Note: the PDK is modified. The flow below ran on ASAP7 with modified .lib files, in which the cells' delays, pin capacitances and power were randomly rescaled. The results are therefore not those of the original ASAP7. The other PDK files (.lef, .gds, wire RC) are unchanged.

### config.mk
export PLATFORM = asap7
export DESIGN_NAME = load_store_unit
export DESIGN_NICKNAME = d
export VERILOG_FILES = /design/src/rtl/load_store_unit.sv
export SDC_FILE = /design/constraint.sdc
export NUM_CORES = 1
export LEC_CHECK = 0
export BUFFER_PORTS_ARGS = -buffer_cell BUFx2_ASAP7_75t_R
export CORE_UTILIZATION = 48
export CORNER = WC
export DETAILED_ROUTE_END_ITERATION = 16
export GPL_TIMING_DRIVEN = 1
export PLACE_DENSITY = 0.74
export SKIP_LAST_GASP = 1
export SLEW_MARGIN = 5
export SYNTH_ARGS = -nofsm -noshare
export SYNTH_HDL_FRONTEND = slang
export SYNTH_SLANG_ARGS = --single-unit
export WC_NLDM_LIB_FILES = /design/modified/asap7sc7p5t_AO_RVT_SS_nldm_211120.lib /design/modified/asap7sc7p5t_INVBUF_RVT_SS_nldm_220122.lib /design/modified/asap7sc7p5t_OA_RVT_SS_nldm_211120.lib /design/modified/asap7sc7p5t_SIMPLE_RVT_SS_nldm_211120.lib /design/modified/asap7sc7p5t_SEQ_RVT_SS_nldm_220123.lib
### constraint.sdc
# times in ps, capacitances in fF
create_clock -name clk -period 2050 [get_ports clk]
set_clock_uncertainty 5 [all_clocks]
set_input_delay 102.5 -clock clk [delete_from_list [all_inputs] [get_ports clk]]
set_output_delay 102.5 -clock clk [all_outputs]
set_load 1 [all_outputs]
### src/rtl/load_store_unit.sv
`timescale 1ns / 1ps
// load_store_unit: executes one RV64 load or store over a 32-bit bus.
// Doublewords take two bus beats; narrow loads are sign/zero-extended.

module load_store_unit #(
    parameter int XLEN   = 64,
    parameter int BUS_AW = 32
) (
    input  logic              clk,
    input  logic              reset,
    input  logic              start,
    input  logic              memWrite,
    input  logic [2:0]        memType,
    input  logic [XLEN-1:0]   addr,
    input  logic [XLEN-1:0]   writeData,
    output logic              stall,
    output logic              done,
    output logic [XLEN-1:0]   readData,
    output logic              accessError,
    output logic              busReq,
    output logic              busWe,
    output logic [BUS_AW-1:0] busAddr,
    output logic [31:0]       busWdata,
    output logic [3:0]        busBe,
    input  logic              busGnt,
    input  logic              busRvalid,
    input  logic [31:0]       busRdata
);

    typedef enum logic [2:0] {
        S_IDLE,
        S_REQ0,
        S_WAIT0,
        S_REQ1,
        S_WAIT1,
        S_DONE
    } state_t;

    state_t            state_q, state_d;
    logic              we_q, we_d;
    logic [2:0]        type_q, type_d;
    logic [BUS_AW-1:0] addr_q, addr_d;
    logic [XLEN-1:0]   wdata_q, wdata_d;
    logic              err_q, err_d;
    logic [31:0]       lo_q, lo_d;
    logic [XLEN-1:0]   rdata_q, rdata_d;
    logic [BUS_AW-1:0] word_addr;
    logic              is_dword;

    // Address bits above the bus width never reach the bus.
    logic unused_addr_hi;
    assign unused_addr_hi = ^addr[XLEN-1:BUS_AW];

    function automatic logic illegal(
        input logic       we,
        input logic [2:0] t,
        input logic [2:0] a
    );
        logic bad;
        bad = (t == 3'b111) || (we && t[2]);
        case (t[1:0])
            2'b01:   bad = bad | a[0];
            2'b10:   bad = bad | (|a[1:0]);
            2'b11:   bad = bad | (|a[2:0]);
            default: bad = bad;
        endcase
        return bad;
    endfunction

    function automatic logic [XLEN-1:0] extend(
        input logic [2:0]  t,
        input logic [1:0]  a,
        input logic [31:0] w
    );
        logic [7:0]      b;
        logic [15:0]     h;
        logic [XLEN-1:0] r;
        b = w[{a, 3'b000} +: 8];
        h = a[1] ? w[31:16] : w[15:0];
        case (t)
            3'b000:  r = {{(XLEN-8){b[7]}}, b};
            3'b001:  r = {{(XLEN-16){h[15]}}, h};
            3'b010:  r = {{(XLEN-32){w[31]}}, w};
            3'b100:  r = {{(XLEN-8){1'b0}}, b};
            3'b101:  r = {{(XLEN-16){1'b0}}, h};
            3'b110:  r = {{(XLEN-32){1'b0}}, w};
            default: r = '0;
        endcase
        return r;
    endfunction

    assign word_addr = {addr_q[BUS_AW-1:2], 2'b00};
    assign is_dword  = (type_q[1:0] == 2'b11);

    always_ff @(posedge clk or posedge reset) begin
        if (reset) begin
            state_q <= S_IDLE;
            we_q    <= 1'b0;
            type_q  <= '0;
            addr_q  <= '0;
            wdata_q <= '0;
            err_q   <= 1'b0;
            lo_q    <= '0;
            rdata_q <= '0;
        end else begin
            state_q <= state_d;
            we_q    <= we_d;
            type_q  <= type_d;
            addr_q  <= addr_d;
            wdata_q <= wdata_d;
            err_q   <= err_d;
            lo_q    <= lo_d;
            rdata_q <= rdata_d;
        end
    end

    always_comb begin
        state_d = state_q;
        we_d    = we_q;
        type_d  = type_q;
        addr_d  = addr_q;
        wdata_d = wdata_q;
        err_d   = err_q;
        lo_d    = lo_q;
        rdata_d = rdata_q;
        case (state_q)
            S_IDLE: begin
                if (start) begin
                    we_d    = memWrite;
                    type_d  = memType;
                    addr_d  = addr[BUS_AW-1:0];
                    wdata_d = writeData;
                    err_d   = illegal(memWrite, memType, addr[2:0]);
                    state_d = err_d ? S_DONE : S_REQ0;
                end
            end
            S_REQ0: begin
                if (busGnt) begin
                    if (!we_q) begin
                        state_d = S_WAIT0;
                    end else begin
                        state_d = is_dword ? S_REQ1 : S_DONE;
                    end
                end
            end
            S_WAIT0: begin
                if (busRvalid) begin
                    lo_d = busRdata;
                    if (is_dword) begin
                        state_d = S_REQ1;
                    end else begin
                        rdata_d = extend(type_q, addr_q[1:0], busRdata);
                        state_d = S_DONE;
                    end
                end
            end
            S_REQ1: begin
                if (busGnt) begin
                    state_d = we_q ? S_DONE : S_WAIT1;
                end
            end
            S_WAIT1: begin
                if (busRvalid) begin
                    rdata_d = XLEN'({busRdata, lo_q});
                    state_d = S_DONE;
                end
            end
            S_DONE: begin
                state_d = S_IDLE;
            end
            default: begin
                state_d = S_IDLE;
            end
        endcase
    end

    // Bus drive depends only on registered state, so it holds while ungranted.
    always_comb begin
        busReq   = 1'b0;
        busWe    = 1'b0;
        busAddr  = '0;
        busWdata = '0;
        busBe    = '0;
        if (state_q == S_REQ0 || state_q == S_REQ1) begin
            busReq  = 1'b1;
            busWe   = we_q;
            busAddr = (state_q == S_REQ1) ? word_addr + BUS_AW'(4)
                                          : word_addr;
            if (we_q) begin
                unique case (type_q[1:0])
                    2'b00: begin
                        busBe    = 4'b0001 << addr_q[1:0];
                        busWdata = {4{wdata_q[7:0]}};
                    end
                    2'b01: begin
                        busBe    = addr_q[1] ? 4'b1100 : 4'b0011;
                        busWdata = {2{wdata_q[15:0]}};
                    end
                    2'b10: begin
                        busBe    = 4'b1111;
                        busWdata = wdata_q[31:0];
                    end
                    2'b11: begin
                        busBe    = 4'b1111;
                        busWdata = (state_q == S_REQ1) ? wdata_q[63:32]
                                                       : wdata_q[31:0];
                    end
                endcase
            end
        end
    end

    assign stall       = (start && state_q == S_IDLE)
                       || !(state_q == S_IDLE || state_q == S_DONE);
    assign done        = (state_q == S_DONE);
    assign accessError = done && err_q;
    assign readData    = rdata_q;

endmodule

### asap7_excerpts/config.mk
# Some lines of asap7/config.mk
# The design's config.mk overrides what is set with ?=.
export DONT_USE_CELLS          = *x1p*_ASAP7* *xp*_ASAP7*
export DONT_USE_CELLS          += SDF* ICG*
export IO_PLACER_H             ?= M4
export IO_PLACER_V             ?= M5
export MIN_ROUTING_LAYER       ?= M2
export MIN_CLK_ROUTING_LAYER   ?= M4
export MAX_ROUTING_LAYER       ?= M7
### asap7_excerpts/tech.lef
# Some lines of asap7/lef/asap7_tech_1x_201209.lef
LAYER M1
  TYPE ROUTING ;
  DIRECTION VERTICAL ;
  PITCH 0.036 ;
  WIDTH 0.018 ;
END M1
LAYER M2
  TYPE ROUTING ;
  DIRECTION HORIZONTAL ;
  WIDTH 0.018 ;
  PITCH 0.045 0.036 ;
END M2
LAYER M3
  TYPE ROUTING ;
  DIRECTION VERTICAL ;
  PITCH 0.036 ;
  WIDTH 0.018 ;
END M3
LAYER M4
  TYPE ROUTING ;
  DIRECTION HORIZONTAL ;
  PITCH 0.048 ;
  WIDTH 0.024 ;
END M4
LAYER M5
  TYPE ROUTING ;
  DIRECTION VERTICAL ;
  PITCH 0.048 ;
  WIDTH 0.024 ;
END M5
LAYER M6
  TYPE ROUTING ;
  DIRECTION HORIZONTAL ;
  PITCH 0.064 ;
  WIDTH 0.032 ;
END M6
LAYER M7
  TYPE ROUTING ;
  DIRECTION VERTICAL ;
  PITCH 0.064 ;
  WIDTH 0.032 ;
  TYPE ROUTING ;
  DIRECTION VERTICAL ;
END M7
# Some lines of asap7/lef/asap7sc7p5t_28_R_1x_220121a.lef
SITE asap7sc7p5t
  CLASS CORE ;
  SIZE 0.054 BY 0.270 ;
END asap7sc7p5t
### asap7_excerpts/setRC.tcl
# Some lines of asap7/setRC.tcl
# kohm/um and fF/um, for estimates until the routed wires are extracted.
set_layer_rc -layer M2 -resistance 4.62311E-02 -capacitance 1.84542E-01
set_layer_rc -layer M3 -resistance 3.63251E-02 -capacitance 1.53955E-01
set_layer_rc -layer M4 -resistance 2.03083E-02 -capacitance 1.89434E-01
set_layer_rc -layer M5 -resistance 1.93005E-02 -capacitance 1.71593E-01
set_layer_rc -layer M6 -resistance 1.18619E-02 -capacitance 1.76146E-01
set_layer_rc -layer M7 -resistance 1.25311E-02 -capacitance 1.47030E-01
set_wire_rc -signal -resistance 3.23151E-02 -capacitance 1.73323E-01
set_wire_rc -clock -resistance 5.13971E-02 -capacitance 1.44549E-01
### asap7_excerpts/modified/cells.lib
/* modified .lib: these are not the original PDK's values */
/* Excerpt of the modified library that the flow read. Cells: for some kinds of gate, the type with
   the most instances after synthesis of the first run. Some cells of the worst setup path after
   layout of the first run are included. Some of that path's arcs have their delay table, with only
   the index points near the path's slews and loads. Further tables are examples, with their first
   few index points only. Units and nominal conditions, the same in each file, are given once.
   Everything else is left out. */
/* /design/modified/asap7sc7p5t_AO_RVT_SS_nldm_211120.lib (modified) */
library (asap7sc7p5t_AO_RVT_SS_nldm_211120) {
  delay_model : table_lookup;
  capacitive_load_unit (1,ff);
  leakage_power_unit : "1pW";
  time_unit : "1ps";
  voltage_unit : "1V";
  nom_voltage : 0.63;
  lu_table_template (delay_template_7x7_x1) {
    variable_1 : input_net_transition;
    variable_2 : total_output_net_capacitance;
  }
  cell (AO21x1_ASAP7_75t_R) {
    area : 0.08748;
    leakage_power () {
      value : 2600.78;
    }
    pin (Y) {
      direction : output;
      function : "(A1 * A2) + (B)";
      timing () {
        related_pin : "A1";
        timing_sense : positive_unate;
        timing_type : combinational;
        cell_rise (delay_template_7x7_x1) {
          index_1 ("5, 10");
          index_2 ("0.72, 1.44");
          values ( \
            "25.7569, 31.2378", \
            "27.075, 32.5591" \
          );
        }
      }
    }
    pin (A1) {
      direction : input;
      capacitance : 0.40646;
    }
    pin (A2) {
      direction : input;
      capacitance : 0.417319;
    }
    pin (B) {
      direction : input;
      capacitance : 0.418021;
    }
  }
}
/* /design/modified/asap7sc7p5t_INVBUF_RVT_SS_nldm_220122.lib (modified) */
library (asap7sc7p5t_INVBUF_RVT_SS_nldm_211120) {
  lu_table_template (delay_template_7x7_x1) {
    variable_1 : input_net_transition;
    variable_2 : total_output_net_capacitance;
  }
  cell (BUFx2_ASAP7_75t_R) {
    area : 0.0729;
    leakage_power () {
      value : 2451.67;
    }
    pin (Y) {
      direction : output;
      function : "A";
      timing () {
        related_pin : "A";
        timing_sense : positive_unate;
        timing_type : combinational;
        cell_fall (delay_template_7x7_x1) {
          index_1 ("20, 40, 80, 160, 320");
          index_2 ("1.44, 2.88, 5.76, 11.52, 23.04, 46.08");
          values ( \
            "51.7447, 59.043, 71.4463, 94.2144, 138.371, 226.135", \
            "62.783, 70.0934, 82.4475, 104.979, 149.033, 236.737", \
            "80.2052, 88.0001, 100.829, 123.721, 167.718, 254.566", \
            "102.984, 111.614, 125.116, 148.598, 192.879, 280.212", \
            "132.245, 141.917, 156.646, 180.938, 225.389, 313.176" \
          );
        }
      }
    }
    pin (A) {
      direction : input;
      capacitance : 0.55715;
    }
  }
  cell (INVx1_ASAP7_75t_R) {
    area : 0.04374;
    leakage_power () {
      value : 685.943;
    }
    pin (Y) {
      direction : output;
      function : "!A";
      timing () {
        related_pin : "A";
        timing_sense : negative_unate;
        timing_type : combinational;
        cell_fall (delay_template_7x7_x1) {
          index_1 ("80, 160, 320");
          index_2 ("5.76, 11.52, 23.04");
          values ( \
            "101.831, 148.335, 239.463", \
            "140.556, 198.86, 292.251", \
            "193.607, 276.148, 393.364" \
          );
        }
      }
    }
    pin (A) {
      direction : input;
      capacitance : 0.451437;
    }
  }
}
/* /design/modified/asap7sc7p5t_OA_RVT_SS_nldm_211120.lib (modified) */
library (asap7sc7p5t_OA_RVT_SS_nldm_211120) {
  lu_table_template (delay_template_7x7_x1) {
    variable_1 : input_net_transition;
    variable_2 : total_output_net_capacitance;
  }
  power_lut_template (power_template_7x7_x1) {
    variable_1 : input_transition_time;
    variable_2 : total_output_net_capacitance;
  }
  cell (OA21x2_ASAP7_75t_R) {
    area : 0.10206;
    leakage_power () {
      value : 3993.09;
    }
    pin (Y) {
      direction : output;
      function : "(A1 * B) + (A2 * B)";
      timing () {
        related_pin : "A2";
        timing_sense : positive_unate;
        timing_type : combinational;
        cell_rise (delay_template_7x7_x1) {
          index_1 ("80, 160");
          index_2 ("1.44, 2.88, 5.76");
          values ( \
            "54.0462, 60.2773, 71.2824", \
            "68.5193, 74.84, 86.16" \
          );
        }
      }
      internal_power () {
        related_pin : "B";
        when : "(!A1 * A2)";
        rise_power (power_template_7x7_x1) {
          index_1 ("5, 10, 20");
          index_2 ("1.44, 2.88, 5.76");
          values ( \
            "0.148666, 0.155197, 0.161282", \
            "0.146586, 0.152887, 0.159076", \
            "0.143073, 0.148779, 0.154959" \
          );
        }
      }
    }
    pin (A1) {
      direction : input;
      capacitance : 0.441184;
    }
    pin (A2) {
      direction : input;
      capacitance : 0.466915;
    }
    pin (B) {
      direction : input;
      capacitance : 0.457183;
    }
  }
}
/* /design/modified/asap7sc7p5t_SIMPLE_RVT_SS_nldm_211120.lib (modified) */
library (asap7sc7p5t_SIMPLE_RVT_SS_nldm_211120) {
  lu_table_template (delay_template_7x7_x1) {
    variable_1 : input_net_transition;
    variable_2 : total_output_net_capacitance;
  }
  power_lut_template (power_template_7x7_x1) {
    variable_1 : input_transition_time;
    variable_2 : total_output_net_capacitance;
  }
  cell (AND2x2_ASAP7_75t_R) {
    area : 0.08748;
    leakage_power () {
      value : 2213.29;
    }
    pin (Y) {
      direction : output;
      function : "(A * B)";
      timing () {
        related_pin : "A";
        timing_sense : positive_unate;
        timing_type : combinational;
        cell_rise (delay_template_7x7_x1) {
          index_1 ("5, 10, 20");
          index_2 ("1.44, 2.88, 5.76");
          values ( \
            "25.4984, 30.6112, 39.6162", \
            "26.7834, 31.8936, 40.9049", \
            "29.1439, 34.2382, 43.2467" \
          );
        }
      }
    }
    pin (A) {
      direction : input;
      capacitance : 0.465396;
    }
    pin (B) {
      direction : input;
      capacitance : 0.510004;
    }
  }
  cell (NAND2x1_ASAP7_75t_R) {
    area : 0.08748;
    leakage_power () {
      value : 1672.64;
    }
    pin (Y) {
      direction : output;
      function : "(!A) + (!B)";
      timing () {
        related_pin : "B";
        timing_sense : negative_unate;
        timing_type : combinational;
        cell_rise (delay_template_7x7_x1) {
          index_1 ("80, 160, 320");
          index_2 ("2.88, 5.76");
          values ( \
            "55.783, 77.1514", \
            "75.8253, 105.135", \
            "102.548, 142.876" \
          );
        }
      }
      internal_power () {
        related_pin : "B";
        rise_power (power_template_7x7_x1) {
          index_1 ("5, 10, 20");
          index_2 ("0.72, 1.44, 2.88");
          values ( \
            "0.0913521, 0.0942094, 0.096288", \
            "0.0876002, 0.091178, 0.093656", \
            "0.0846868, 0.0866167, 0.0902293" \
          );
        }
      }
    }
    pin (A) {
      direction : input;
      capacitance : 0.795413;
    }
    pin (B) {
      direction : input;
      capacitance : 0.795022;
    }
  }
  cell (NOR2x1_ASAP7_75t_R) {
    area : 0.08748;
    leakage_power () {
      value : 2285.78;
    }
    pin (Y) {
      direction : output;
      function : "(!A * !B)";
      timing () {
        related_pin : "B";
        timing_sense : negative_unate;
        timing_type : combinational;
        cell_fall (delay_template_7x7_x1) {
          index_1 ("20, 40");
          index_2 ("0.72, 1.44");
          values ( \
            "13.7588, 17.1601", \
            "18.332, 22.9635" \
          );
        }
      }
    }
    pin (A) {
      direction : input;
      capacitance : 0.930803;
    }
    pin (B) {
      direction : input;
      capacitance : 0.946097;
    }
  }
  cell (OR3x1_ASAP7_75t_R) {
    area : 0.08748;
    leakage_power () {
      value : 1514.19;
    }
    pin (Y) {
      direction : output;
      function : "(A) + (B) + (C)";
    }
    pin (A) {
      direction : input;
      capacitance : 0.642539;
    }
    pin (B) {
      direction : input;
      capacitance : 0.597757;
    }
    pin (C) {
      direction : input;
      capacitance : 0.598366;
    }
  }
  cell (OR5x1_ASAP7_75t_R) {
    area : 0.11664;
    pin (Y) {
      direction : output;
      function : "(A) + (B) + (C) + (D) + (E)";
      timing () {
        related_pin : "A";
        timing_sense : positive_unate;
        timing_type : combinational;
        cell_fall (delay_template_7x7_x1) {
          index_1 ("160, 320");
          index_2 ("5.76, 11.52, 23.04, 46.08");
          values ( \
            "181.688, 227.033, 309.747, 470.638", \
            "212.45, 258.424, 342.354, 504.151" \
          );
        }
      }
    }
    pin (A) {
      direction : input;
      capacitance : 0.565178;
    }
    pin (B) {
      direction : input;
      capacitance : 0.508645;
    }
    pin (C) {
      direction : input;
      capacitance : 0.506837;
    }
    pin (D) {
      direction : input;
      capacitance : 0.508335;
    }
    pin (E) {
      direction : input;
      capacitance : 0.551854;
    }
  }
  cell (TIEHIx1_ASAP7_75t_R) {
    area : 0.04374;
    leakage_power () {
      value : 1.65892;
    }
    pin (H) {
      direction : output;
      function : "1";
    }
  }
  cell (XOR2x2_ASAP7_75t_R) {
    area : 0.16038;
    leakage_power () {
      value : 4772.72;
    }
    pin (Y) {
      direction : output;
      function : "(A * !B) + (!A * B)";
      timing () {
        related_pin : "A";
        timing_sense : positive_unate;
        timing_type : combinational;
        when : "!B";
        cell_rise (delay_template_7x7_x1) {
          index_1 ("5, 10, 20");
          index_2 ("1.44, 2.88, 5.76");
          values ( \
            "37.5801, 44.5261, 56.4942", \
            "39.2371, 46.1683, 58.1279", \
            "42.0916, 49.0226, 60.963" \
          );
        }
      }
    }
    pin (A) {
      direction : input;
      capacitance : 0.643914;
    }
    pin (B) {
      direction : input;
      capacitance : 0.684879;
    }
  }
}
/* /design/modified/asap7sc7p5t_SEQ_RVT_SS_nldm_220123.lib (modified) */
library (asap7sc7p5t_SEQ_RVT_SS_nldm_220123) {
  lu_table_template (delay_template_7x7) {
    variable_1 : input_net_transition;
    variable_2 : total_output_net_capacitance;
  }
  power_lut_template (passive_power_template_7x1) {
    variable_1 : input_transition_time;
  }
  cell (DFFASRHQNx1_ASAP7_75t_R) {
    area : 0.37908;
    leakage_power () {
      value : 6046.63;
    }
    pin (QN) {
      direction : output;
      function : "IQN";
      timing () {
        related_pin : "CLK";
        timing_sense : non_unate;
        timing_type : rising_edge;
        cell_rise (delay_template_7x7) {
          index_1 ("20, 40, 80, 160");
          index_2 ("2.88, 5.76, 11.52");
          values ( \
            "162.116, 197.372, 258.663", \
            "173.048, 208.317, 269.706", \
            "190.273, 225.542, 286.915", \
            "214.622, 249.868, 311.241" \
          );
        }
      }
    }
    pin (CLK) {
      direction : input;
      capacitance : 0.429642;
      internal_power () {
        when : "(!D * !RESETN * !SETN * !QN)";
        rise_power (passive_power_template_7x1) {
          index_1 ("5, 10");
          values ( \
            "0.225004, 0.223338" \
          );
        }
      }
    }
    pin (D) {
      direction : input;
      capacitance : 0.522533;
    }
    pin (RESETN) {
      direction : input;
      capacitance : 0.696985;
    }
    pin (SETN) {
      direction : input;
      capacitance : 1.01615;
    }
    ff (IQN,IQNN) {
      clear : "!SETN";
      clocked_on : "CLK";
      next_state : "!D";
      preset : "!RESETN";
    }
  }
}
(results with the modified .lib)
# [Yosys cells after proc, flatten, opt, wreduce, memory -nomap -nowiden]
# Index checks and enable logic that the tools add are counted.
[op_classes] n_lt_le_gt_ge=0 mul=0 shift=2 bitwise_logic=3 n_eq_ne=23 add_sub_neg=1 div_mod_pow=0 mux=31 n_reduce_logical=19
[ops] cell="$pmux 64 s6" count=1
[ops] cell="$mux 64" count=3
[ops] cell="$mux 32" count=5
[ops] cell="$pmux 32 s4" count=1
[ops] cell="$pmux 64 s2" count=1
[ops] cell="$add 32x3->32 const B" count=1
[ops] cell="$shiftx 32x6->8" count=1
[ops] cell="$mux 3" count=8
[ops] cell="$eq 3x3->1 const B" count=6
[ops] cell="$mux 16" count=1
[ops] cell="$pmux 3 s5" count=1
[ops] cell="$mux 4" count=3
[ops] cell="$ne 2x2->1 const B" count=6
[ops] cell="$pmux 4 s3" count=1
[ops] cell="$eq 3x2->1 const B" count=3
[ops] cell="$eq 2x2->1 const B" count=4
[ops] cell="$eq 3x1->1 const B" count=2
[ops] cell="$logic_not 3->1" count=2
[ops] cell="$mux 1" count=5
[ops] cell="$reduce_and 5->1" count=1
[ops] cell="$eq 2x1->1 const B" count=2
[ops] cell="$logic_or 1x1->1" count=4
[ops] cell="$reduce_and 2->1" count=2
[ops] cell="$reduce_and 4->1" count=1
[ops] cell="9 further kinds" count=14
[totals] rom_bits=0 mem_bits_rw=0 register_bits=200 n_memories=0 latch_bits=0

# [Depth between registers and ports, before layout]
# Gate-level depths: netlist of the first run.
[depth] ltp_word=9 depth_mapped=9 mapped_depth_nobuf=5

# [Worst setup path before layout of the first run]
# OpenSTA, ideal clock, no wires.
[synth_timing] path_type="register -> output" from="reg state_q[1]" to="out busAddr[19]" path_slack_ps=1211.5 stages_incl_launch_ff=8 t_required_ps=1942.5 t_arrival_ps=731.0 cell_sequence="DFFASRHQNx1 BUFx6f OR3x1 OR5x1 BUFx3 OR5x1 XOR2x2 AND2x2"
[synth_via] elab_chain_len=3 elab_cells_between_ends=5 cone_classes="2 x eq/ne; 2 x mux; 1 x reduce/logical"
[synth_rtl] item="start: declaration" line_no="39" source="state_t state_q, state_d;"
[synth_rtl] item="start signal: assignment" line_no="106" source="state_q <= state_d;"
[synth_rtl] item="$eq 3x2->1 / $eq 3x1->1 (equally long branches)" line_no="184, 187"
[synth_rtl] item="$mux 32 / $logic_or 1x1->1 (equally long branches)" line_no="187, 184"
[synth_rtl] item="$mux 32 *" line_no="184" source="if (state_q == S_REQ0 || state_q == S_REQ1) begin"
[synth_rtl] item="end: declaration" line_no="22" source="output logic [BUS_AW-1:0] busAddr,"
# Mark *: on every way between the ends. The rest lies on a longest branch, timed or not.

# [Worst setup path in the final report of the first run]
[layout_timing] from="reg state_q[2]" to="out busWdata[8]"
[layout_via] elab_chain_len=5 elab_cells_between_ends=7 cone_classes="2 x eq/ne; 4 x mux; 1 x reduce/logical"
[layout_rtl] item="$eq 3x2->1" line_no="184, 205"
[layout_rtl] item="$mux 32" line_no="205" source="busWdata = (state_q == S_REQ1) ? wdata_q[63:32]"
[layout_rtl] item="$pmux 32 s4" line_no="190" source="unique case (type_q[1:0])"
[layout_rtl] item="$mux 32" line_no="189" source="if (we_q) begin"
[layout_rtl] item="$mux 32 *" line_no="184"
[layout_rtl] item="end: declaration" line_no="23" source="output logic [31:0] busWdata,"
# Marks and branches as above.

# [Use of the excerpt's cells after synthesis of the first run]
[synth_cells_by_type] cell="DFFASRHQNx1" count=200 area_um2=75.816
[synth_cells_by_type] cell="NAND2x1" count=155 area_um2=13.559
[synth_cells_by_type] cell="OA21x2" count=148 area_um2=15.105
[synth_cells_by_type] cell="BUFx2" count=143 area_um2=10.425
[synth_cells_by_type] cell="INVx1" count=95 area_um2=4.155
[synth_cells_by_type] cell="AO21x1" count=79 area_um2=6.911
[synth_cells_by_type] cell="OR3x1" count=63 area_um2=5.511
[synth_cells_by_type] cell="NOR2x1" count=32 area_um2=2.799
[synth_cells_by_type] cell="AND2x2" count=27 area_um2=2.362
[synth_cells_by_type] cell="OR5x1" count=9 area_um2=1.050
[synth_cells_by_type] cell="XOR2x2" count=7 area_um2=1.123
[synth_cells_by_type] cell="TIEHIx1" count=1 area_um2=0.044
[synth_cells_by_type] cell="other types (24)" count=234 area_um2=28.693
[synth_cells_by_type] cell="total" count=1193 area_um2=167.553

# [Slew, load and delay along the final worst setup path of the first run]
# With extracted wires. A load is pins plus wire; the timer also models wire resistance, so a delay can differ from the table's value at that load.
[layout_path_start] path_type="register -> output" launch_clock_arrival_ps=225.4
[layout_arcs] cell="DFFASRHQNx1" pins="CLK -> QN" edges="rise -> rise" input_wire_delay_ps=0.0 input_slew_ps=44.7 fanout=13 load_cap_fF=8.68 cell_delay_ps=240.9
[layout_arcs] cell="INVx1" pins="A -> Y" edges="rise -> fall" input_wire_delay_ps=0.9 input_slew_ps=230.8 fanout=9 load_cap_fF=6.77 cell_delay_ps=175.9
[layout_arcs] cell="OR5x1" pins="A -> Y" edges="fall -> fall" input_wire_delay_ps=0.8 input_slew_ps=203.5 fanout=15 load_cap_fF=12.09 cell_delay_ps=238.0
[layout_arcs] cell="BUFx2" pins="A -> Y" edges="fall -> fall" input_wire_delay_ps=2.2 input_slew_ps=211.7 fanout=28 load_cap_fF=18.94 cell_delay_ps=185.2
[layout_arcs] cell="NAND2x1" pins="B -> Y" edges="fall -> rise" input_wire_delay_ps=3.3 input_slew_ps=174.9 fanout=7 load_cap_fF=4.19 cell_delay_ps=91.9
[layout_arcs] cell="OA21x2" pins="A2 -> Y" edges="rise -> rise" input_wire_delay_ps=0.2 input_slew_ps=113.1 fanout=1 load_cap_fF=1.02 cell_delay_ps=58.2
[layout_arcs] cell="NOR2x1" pins="B -> Y" edges="rise -> fall" input_wire_delay_ps=0.1 input_slew_ps=20.6 fanout=1 load_cap_fF=1.18 cell_delay_ps=16.0
[layout_arcs] cell="BUFx2" pins="A -> Y" edges="fall -> fall" input_wire_delay_ps=0.2 input_slew_ps=58.4 fanout=1 load_cap_fF=1.23 cell_delay_ps=69.6
[layout_capture] t_arrival_ps=1308.8 t_required_ps=1942.5 path_slack_ps=633.7

(results with the modified .lib)
==> flow_metrics.py, run 1 <==
metrics = {
    "placed_design": {
        "port_buffers": 271,
        "post_dp_hpwl_mm": 2.87,
        "post-place-ws_ps": 894,
        "placed_cell_count": 1670,
        "gpl.final_weighted_congestion": 0.558,
    },
    "die": {
        "die_height_um": 20.7,
        "ioPinCount": 306,
        "die-area_um2": 428,
        "placement_rows": 68,
        "floorplan.initialDensity_pct": 49.0,
        "core_region_area_um2": 342,
        "dieWidth_um": 20.7,
    },
    "global_route": {
        "pin_count_of_the_biggest_net_entering_global_routing": 119,
        "grt-ovfl-total": 0,
        "grt_first_pass_wirelength_mm": 6.99,
        "vias_in_the_first_global_route": 13500,
        "global_route_usage_over_all_layers_pct": 12.6,
    },
    "sta": {
        "unrepaired_setup_endpoints_after_global_routing": "false",
        "drv_slew": 27,
        "setup_ws_ps": 634,
        "final_period_minus_worst_setup_slack_ps": 1416,
        "final.setup.tns_ps": 0,
        "finalHoldViolations": 0,
        "final-setup-viol-count": 0,
        "relSlewSlack_pct": -1.01,
        "tightest_slew_ps": 323,
        "min_period_over_period_pct": 69.1,
        "max_clock_freq_mhz": 706,
    },
    "detailed_routing": {
        "drc_errors": 0,
        "post_drt_wl_per_cell_um": 2.17,
        "num_vias": 14800,
        "drt_pass1_iterations": 4,
        "routed_wirelength_mm": 4.55,
        "initialDrtViolationCount": 345,
        "route.antenna.remaining_nets": 0,
        "post_drt_via_cell_ratio": 7.04,
    },
    "critical_path": {
        "worst_r2r_startpoint": "state_q[2]",
        "regToRegEndpoint": "readData[47]",
        "critical_path_required_time_ps": 1943,
        "critical_path.startpoint_type": "flip-flop",
        "r2r_slack_ps": 993,
        "cp.arrival_ps": 1309,
        "critical_path_peak_fanout": 28,
        "critical_path.endpoint_type": "output port",
        "count_of_cells_along_the_worst_register_to_register_path": 6,
        "path_class": "reg -> out",
    },
    "synth": {
        "synth_largest_area_cell": "DFFASRHQNx1",
        "synthTopCellsByArea": "DFFASRHQNx1 45%, OA21x2 9.0%, NAND2x1 8.1%",
        "yosysSeqAreaShare_pct": 45.2,
        "post_synth_num_cell_types": 36,
        "synth_top_area_share_pct": 45.2,
        "synth_ff_type": "DFFASRHQNx1",
        "netlist_area_um2": 168,
        "syn_inst": 1193,
        "synth-async-reset-ratio_pct": 100,
        "ys_ff_latch": 200,
        "post_synth.cell_area_avg_um2": 0.140,
        "ys_warn_count": 1,
    },
    "cts": {
        "clk_slew_on_worst_s_h_paths_ps": 49,
        "postCtsHoldBufs": 341,
        "clk_latency_ps": 227,
        "clock_tree.root_cell": "BUFx4",
        "clock_sinks": 200,
        "cts_setup_buffers": 0,
        "tritoncts": "built",
        "cts_max_path_buffers": 2,
        "tritoncts.num_buffers": 17,
        "clock_tree.htree_level_count": 4,
    },
    "power_and_ir_drop": {
        "vdd_drop_max_uv": 993,
        "leakagePower_nw": 3170,
        "total_power_w": 0.000563,
        "pwr_density_cell_nw_per_um2": 2500,
    },
    "run": {
        "max_cap_viol_count": 0,
    },
    "final_layout": {
        "antenna_cells_inserted": 0,
        "utilization_pct": 65.7,
        "finish.net_count": 2115,
        "final-instance-count-excl-fill": 2095,
        "layout-drive-gt1-share_pct": 50.5,
        "flow.area_growth_from_synthesis_pct": 34.2,
    },
    "min_path": {
        "hold_depth": 4,
        "min_from": "busRdata[3]",
        "hold_path_class": "in -> reg",
        "hold_path_end": "readData[35]",
    },
    "outcome": {
        "violations_in_the_final_reports": "slew limit",
        "run_status": "complete, but fails checks",
    },
}
-- worst max-delay path, cell delays in order, from the launching register on --
cell,delay [ps]
DFFASRHQNx1,241
INVx1,176
OR5x1,238
BUFx2,185
NAND2x1,92
OA21x2,58
NOR2x1,16
BUFx2,70
-- kinds of logic after synthesis --
group,Yosys count,synth area share [%]
XOR/XNOR,9,0.861
buffers and inverters,246,9.19
flip-flops,200,45.2
AND/OR/NAND/NOR,346,18.5
AO/OA/AOI/OAI,390,26.1
other,2,0.0522
-- stage by stage --
step,cell area [um^2],hold slack [ps]
final,225,14.4
after global routing,225,1.62
after CTS,221,-95.0
after detailed placement,191,116
after global placement,191,117
after floorplan,176,92.3
-- power by group --
group | leakage [nW] | switching, W | internal, W | total (W)
registers | 803 | 0.0000323 | 0.000165 | 0.000198
logic | 2250 | 0.000135 | 0.000163 | 0.000300
clock network | 114 | 0.0000347 | 0.0000302 | 0.0000651
-- flip-flops by register name, summed over array words and instances (netlist names) --
name and count:
type_q 3, err_q 1, state_q 3, lo_q 32
wdata_q 64, addr_q 32, we_q 1, readData 64
-- worst max path at each step --
stage	startpoint	endpoint	cells after the start
2_1_floorplan	reset	addr_q[0]	1
3_3_place_gp	state_q[2]	busWdata[8]	7
4_1_cts	state_q[2]	busWdata[15]	7
5_1_grt	state_q[2]	busWdata[15]	7
3_5_place_dp	state_q[2]	busWdata[15]	7
6_report	state_q[2]	busWdata[8]	7
-- area by class of cell --
class	count	area [um^2]
tie cells	202	8.84
flip-flops and latches	200	75.8
clock inverters	15	1.87
multi-input cells	745	76.3
clock buffers	17	3.37
fillers	1667	117
inverters	95	4.24
well taps	136	3.97
repair buffers	685	50.5
-- synthesized netlist by cell type (7+ instances only) --
| master | instances |
|---|---|
| XOR2x2 | 7 |
| DFFASRHQNx1 | 200 |
| OAI21x1 | 19 |
| OA21x2 | 148 |
| AO221x1 | 15 |
| AND3x1 | 26 |
| AND4x1 | 16 |
| OA222x2 | 16 |
| OAI22x1 | 17 |
| INVx1 | 95 |
| OA22x2 | 7 |
| AND2x2 | 27 |
| NOR2x1 | 32 |
| OR5x1 | 9 |
| OA211x2 | 53 |
| OR4x1 | 9 |
| OR3x1 | 63 |
| AOI21x1 | 19 |
| NAND2x1 | 155 |
| BUFx2 | 143 |
| AO22x1 | 8 |
| AO21x1 | 79 |
-- routing by layer --
metal  global-route usage, %  vias up  wire length [um]
M5                      3.10        0               144
M2                      27.9     7989              1470
M6                         0        0                 0
M3                      26.2     1223              2310
M1                         -     5383                 -
M7                         0        -                 0
M4                      4.36      160               616
-- layout by cell type, fill, tap and decap left out, types with 18 or more instances in the layout --
| cell | instances |
|---|---|
| AND2x2 | 27 |
| BUFx10 | 18 |
| OR3x1 | 63 |
| BUFx2 | 675 |
| DFFASRHQNx1 | 200 |
| OA211x2 | 53 |
| AO21x1 | 78 |
| AND3x1 | 26 |
| OA21x2 | 148 |
| NAND2x1 | 155 |
| TIEHIx1 | 200 |
| OAI21x1 | 19 |
| NOR2x1 | 32 |
| INVx1 | 92 |
| AOI21x1 | 19 |
Note: power is estimated with default switching activity, not from simulation.
==> run 2: changes to the inputs <==
==> constraint.sdc (replaced) <==
# times in ps, capacitances in fF
create_clock -name clk -period 1480 [get_ports clk]
set_clock_uncertainty 5 [all_clocks]
set_input_delay 74 -clock clk [delete_from_list [all_inputs] [get_ports clk]]
set_output_delay 74 -clock clk [all_outputs]
set_load 1 [all_outputs]
(results with the modified .lib)
==> flow_metrics.py, run 2 (synthesis gave the netlist of run 1 again) <==
metrics = {
    "critical_path": {
        "critical_path.n_buffers_inverters": 3,
        "path_delay_family": "simple AND/OR/NAND/NOR gates",
        "worst_r2r_startpoint": "state_q[1]",
        "critical_path.endpoint_type": "output port",
        "critical_path.most_common_cell": "BUFx2",
        "cp_cell_instances": "INVx1 > OR5x1 > BUFx2 > OR4x1 > OR3x1 > AOI21x1 > BUFx2",
        "path_class": "reg -> out",
        "regToRegEndpoint": "addr_q[6]",
        "critical-path-max-stage-delay_ps": 239,
        "cp.arrival_ps": 1280,
        "count_of_cells_along_the_worst_register_to_register_path": 8,
        "critical_path.startpoint_type": "flip-flop",
        "critical_path_peak_fanout": 16,
        "critical_path_required_time_ps": 1401,
        "slowest_stage": "DFFASRHQNx1",
        "critical_path_depth": 7,
        "r2r_slack_ps": 426,
        "crit_start": "state_q[2]",
        "cp-endpoint": "busAddr[25]",
    },
    "global_route": {
        "vias_in_the_first_global_route": 13400,
        "grt-ovfl-total": 0,
        "global_route_usage_over_all_layers_pct": 12.4,
        "pin_count_of_the_biggest_net_entering_global_routing": 81,
        "grt_first_pass_wirelength_mm": 6.88,
    },
    "sta": {
        "tightest_slew_ps": 307,
        "final-setup-viol-count": 0,
        "final.setup.tns_ps": 0,
        "final_period_minus_worst_setup_slack_ps": 1359,
        "relSlewSlack_pct": 4.07,
        "unrepaired_setup_endpoints_after_global_routing": "false",
        "max_clock_freq_mhz": 736,
        "drv_slew": 0,
        "finalHoldViolations": 0,
        "min_period_over_period_pct": 91.8,
    },
    "final_layout": {
        "finish.net_count": 2242,
        "antenna_cells_inserted": 0,
        "mostFrequentLayoutCells": "800 x BUFx2, 200 x DFFASRHQNx1, 200 x TIEHIx1, 155 x NAND2x1, 148 x OA21x2",
        "flow.area_growth_from_synthesis_pct": 39.2,
        "multiInputGateArea_um2": 76.3,
        "layout-drive-gt1-share_pct": 53.5,
        "final-instance-count-excl-fill": 2220,
        "layout.area.seq_um2": 75.8,
        "most_common_cell_after_layout_fill_and_taps_aside": "BUFx2",
        "filler_cell_count": 1577,
    },
    "detailed_routing": {
        "m4WireLength_um": 674,
        "drt_pass1_iterations": 4,
        "routed_wirelength_mm": 4.89,
        "initialDrtViolationCount": 424,
        "post_drt_wl_per_cell_um": 2.20,
        "drc_errors": 0,
        "routed-wl-m3_mm": 2.50,
        "num_vias": 15500,
        "m2Wirelength_mm": 1.52,
        "post_drt_via_cell_ratio": 6.99,
        "route.antenna.remaining_nets": 0,
    },
    "power_and_ir_drop": {
        "vdd_drop_max_uv": 1460,
        "clkPwrFrac_pct": 10.8,
        "p_int_w": 0.000501,
        "pwr_density_cell_nw_per_um2": 3370,
        "total_power_w": 0.000787,
        "swShare_pct": 36.0,
        "share_of_power_burned_in_combinational_logic_pct": 54.2,
        "power_switching_w": 0.000283,
        "leakagePower_nw": 3320,
        "pwr-share-seq_pct": 35.0,
    },
    "cts": {
        "tritoncts.num_buffers": 17,
        "cts_max_path_buffers": 2,
        "clock_tree.root_cell": "BUFx4",
        "clk_slew_on_worst_s_h_paths_ps": 45,
        "cts_setup_buffers": 0,
        "clk_latency_ps": 226,
        "clock_sinks": 200,
        "clock_tree.htree_level_count": 4,
        "postCtsHoldBufs": 343,
        "tritoncts": "built",
    },
    "outcome": {
        "run_status": "completed",
    },
    "die": {
        "floorplan.initialDensity_pct": 49.0,
        "placement_rows": 68,
        "core_region_area_um2": 342,
        "die_height_um": 20.7,
        "dieWidth_um": 20.7,
        "ioPinCount": 306,
        "die-area_um2": 428,
    },
    "placed_design": {
        "placed_cell_count": 1671,
        "post_dp_hpwl_mm": 2.87,
        "gpl.final_weighted_congestion": 0.559,
        "port_buffers": 271,
    },
    "run": {
        "max_cap_viol_count": 0,
    },
    "min_path": {
        "hold_path_class": "in -> reg",
    },
}
## run 2: area by class of cell
class,count,share of cell area [%]
multi-input cells,745,32.7
flip-flops and latches,200,32.5
repair buffers,812,25.6
tie cells,202,3.79
inverters,95,1.83
well taps,136,1.70
clock buffers,17,1.44
clock inverters,13,0.413
## run 2: metrics by stage
step / area [um^2] / hold slack [ps] / util (%) / setup slack, ps
floorplan: 176 / 63.8 / - / 583
global placement: 191 / 109 / 55.8 / 406
detailed placement: 191 / 110 / 55.8 / 404
CTS: 220 / -122 / 64.4 / 141
global route: 233 / -1.90 / 68.2 / 83.5
finish: 233 / 7.31 / 68.2 / 121
## run 2: routing by layer
layer	share of wire, %	track usage (%)
M3	51	25.3
M7	0	0
M2	31	27.5
M4	14	4.50
M5	3.9	3.45
M6	0	0
## run 2: worst min path at each step
stage               slack, ps    startpoint      endpoint  cells after the start
floorplan                  64       addr[6]     addr_q[6]                      2
global placement          109       addr[6]     addr_q[6]                      3
detailed placement        110       addr[6]     addr_q[6]                      3
CTS                      -122   busRdata[9]       lo_q[9]                      2
global route               -2         reset      lo_q[28]                      5
finish                      7  busRdata[30]  readData[62]                      4
## run 2: power by group through the flow
stage	Combinational, W	Sequential, W	Clock, W
2_1_floorplan	0.000300	0.000269	0
3_5_place_dp	0.000355	0.000277	0
4_1_cts	0.000405	0.000273	0.0000852
5_1_grt	0.000445	0.000279	0.0000889
3_3_place_gp	0.000351	0.000276	0
6_report	0.000427	0.000275	0.0000851
## run 2: worst min-delay path: stages
cell and delay (ps):
BUFx2 30, BUFx2 51, OR3x1 39, OA211x2 36
==> run 3: changes to the inputs <==
--- a/config.mk
+++ b/config.mk
@@ -6,11 +6,13 @@
 export NUM_CORES = 1
 export LEC_CHECK = 0
 export BUFFER_PORTS_ARGS = -buffer_cell BUFx2_ASAP7_75t_R
-export CORE_UTILIZATION = 48
+export CELL_PAD_IN_SITES_DETAIL_PLACEMENT = 0
+export CELL_PAD_IN_SITES_GLOBAL_PLACEMENT = 1
+export CORE_UTILIZATION = 44
 export CORNER = WC
 export DETAILED_ROUTE_END_ITERATION = 16
 export GPL_TIMING_DRIVEN = 1
-export PLACE_DENSITY = 0.74
+export PLACE_DENSITY = 0.84
 export SKIP_LAST_GASP = 1
 export SLEW_MARGIN = 5
 export SYNTH_ARGS = -nofsm -noshare
(results with the modified .lib)
==> flow_metrics.py, run 3 (synthesis gave the netlist of run 1 again) <==
metrics = {
    "power_and_ir_drop": {
        "vdd_drop_max_uv": 1250,
        "share_of_power_burned_in_combinational_logic_pct": 54.0,
        "pwr_density_cell_nw_per_um2": 3370,
        "pwr-share-seq_pct": 34.6,
        "leakagePower_nw": 3330,
        "power_switching_w": 0.000286,
        "p_int_w": 0.000503,
        "swShare_pct": 36.1,
        "clkPwrFrac_pct": 11.4,
    },
    "detailed_routing": {
        "drt_pass1_iterations": 4,
        "post_drt_wl_per_cell_um": 2.23,
        "m4WireLength_um": 601,
        "initialDrtViolationCount": 404,
        "num_vias": 15500,
        "post_drt_via_cell_ratio": 6.96,
        "m2Wirelength_mm": 1.64,
        "routed.top_layer": "M5",
        "routed-wl-m3_mm": 2.56,
        "route.antenna.remaining_nets": 0,
        "drc_errors": 0,
        "routed_wirelength_mm": 4.97,
    },
    "cts": {
        "clock_tree.root_cell": "BUFx4",
        "clock_tree.htree_level_count": 4,
        "clk_slew_on_worst_s_h_paths_ps": 47,
        "clock_sinks": 200,
        "cts_max_path_buffers": 2,
        "tritoncts": "built",
        "clk_latency_ps": 228,
        "tritoncts.num_buffers": 17,
    },
    "run": {
        "max_cap_viol_count": 0,
    },
    "sta": {
        "tightest_slew_ps": 338,
        "relSlewSlack_pct": -5.61,
        "final_period_minus_worst_setup_slack_ps": 1345,
        "fin_worst_hold_slack_ps": 15.9,
        "final-setup-viol-count": 0,
        "drv_slew": 49,
        "finalHoldViolations": 0,
        "min_period_over_period_pct": 90.9,
        "max_clock_freq_mhz": 743,
        "unrepaired_setup_endpoints_after_global_routing": "false",
        "final.setup.tns_ps": 0,
        "setup_ws_ps": 135,
    },
    "die": {
        "die_height_um": 21.5,
        "ioPinCount": 306,
        "die-area_um2": 463,
        "floorplan.initialDensity_pct": 45.0,
        "placement_rows": 71,
        "dieWidth_um": 21.5,
        "core_region_area_um2": 373,
    },
    "final_layout": {
        "antenna_cells_inserted": 0,
        "utilization_pct": 63.0,
        "layout-drive-gt1-share_pct": 53.6,
        "flow.area_growth_from_synthesis_pct": 40.1,
        "mostFrequentLayoutCells": "796 x BUFx2, 200 x DFFASRHQNx1, 200 x TIEHIx1, 155 x NAND2x1, 148 x OA21x2",
        "finish.net_count": 2241,
        "most_common_cell_after_layout_fill_and_taps_aside": "BUFx2",
        "final_area_um2": 235,
    },
    "critical_path": {
        "r2r_slack_ps": 397,
        "count_of_cells_along_the_worst_register_to_register_path": 6,
        "cp-endpoint": "busAddr[25]",
        "regToRegEndpoint": "readData[56]",
        "cp.arrival_ps": 1266,
        "path_class": "reg -> out",
        "critical_path_required_time_ps": 1401,
        "critical_path_peak_fanout": 16,
        "critical_path.startpoint_type": "flip-flop",
        "crit_start": "state_q[2]",
        "critical_path.endpoint_type": "output port",
        "worst_r2r_startpoint": "state_q[2]",
    },
    "global_route": {
        "grt-ovfl-total": 0,
        "grt_first_pass_wirelength_mm": 7.06,
        "pin_count_of_the_biggest_net_entering_global_routing": 103,
        "vias_in_the_first_global_route": 13400,
        "global_route_usage_over_all_layers_pct": 11.9,
    },
    "outcome": {
        "run_status": "complete, but fails checks",
        "violations_in_the_final_reports": "slew limit",
    },
    "min_path": {
        "hold_depth": 5,
        "hold_path_class": "in -> reg",
    },
    "placed_design": {
        "post_dp_hpwl_mm": 2.97,
        "post-place-ws_ps": 395,
        "gpl.final_weighted_congestion": 0.559,
        "post_dp_cell_area_um2": 191,
        "port_buffers": 271,
    },
}
## run 3: cell types whose count changed in the layout (fill, tap and decap cells not counted), moves of 2 or more
cell and change:
INVx3 +2, BUFx5 -2, INVx1 -2, INVx2 -4
BUFx3 +3, INVx5 -2, CKINVDCx5p33 +3, INVx4 +4
BUFx2 -4
## run 3: worst min-delay path by stage
stage	end	slack, ps	start
2_1_floorplan	addr_q[6]	64	addr[6]
3_3_place_gp	addr_q[6]	107	addr[6]
3_5_place_dp	addr_q[6]	107	addr[6]
4_1_cts	lo_q[8]	-128	busRdata[8]
5_1_grt	addr_q[1]	0.3	addr[1]
6_report	lo_q[13]	16	busRdata[13]
## run 3: metrics by stage
| step | cells | total power [W] |
|---|---|---|
| 6_report | 2227 | 0.000792 |
| 4_1_cts | 2051 | 0.000772 |
| 3_5_place_dp | 1676 | 0.000634 |
| 5_1_grt | 2227 | 0.000820 |
| 2_1_floorplan | 1393 | 0.000569 |
| 3_3_place_gp | 1676 | 0.000631 |
## run 3: critical path, stage by stage, from the launching register on
cell and delay, ps:
DFFASRHQNx1 243, INVx1 177, OR5x1 137, BUFx2 107, OR4x1 183, OR3x1 102, AOI21x1 23, BUFx2 59
## run 3: power groups by stage
stage	Combinational, W	Sequential [W]	Clock [W]
after floorplan	0.000300	0.000269	0
after global placement	0.000356	0.000275	0
after detailed placement	0.000358	0.000276	0
after CTS	0.000408	0.000272	0.0000913
after global routing	0.000448	0.000277	0.0000948
final	0.000427	0.000274	0.0000904
## run 3: what timing repair did
action,4_1_cts,5_1_grt
hold endpoints to repair,251,186
setup buffers,0,0
hold buffers,343,173
## run 3: area by class of cell
type	count	area, um^2
flip-flops and latches	200	75.8
fillers	1801	138
inverters	95	4.27
repair buffers	811	59.8
well taps	142	4.14
clock inverters	15	2.22
tie cells	202	8.84
clock buffers	17	3.37
multi-input cells	745	76.3
## run 3: metal layers
metal / track usage (%) / vias up
M4: 4.04 / 171
M3: 24.4 / 1290
M5: 2.77 / 0
M2: 26.9 / 8402
M1: - / 5635
M6: 0 / 0
M7: 0 / -
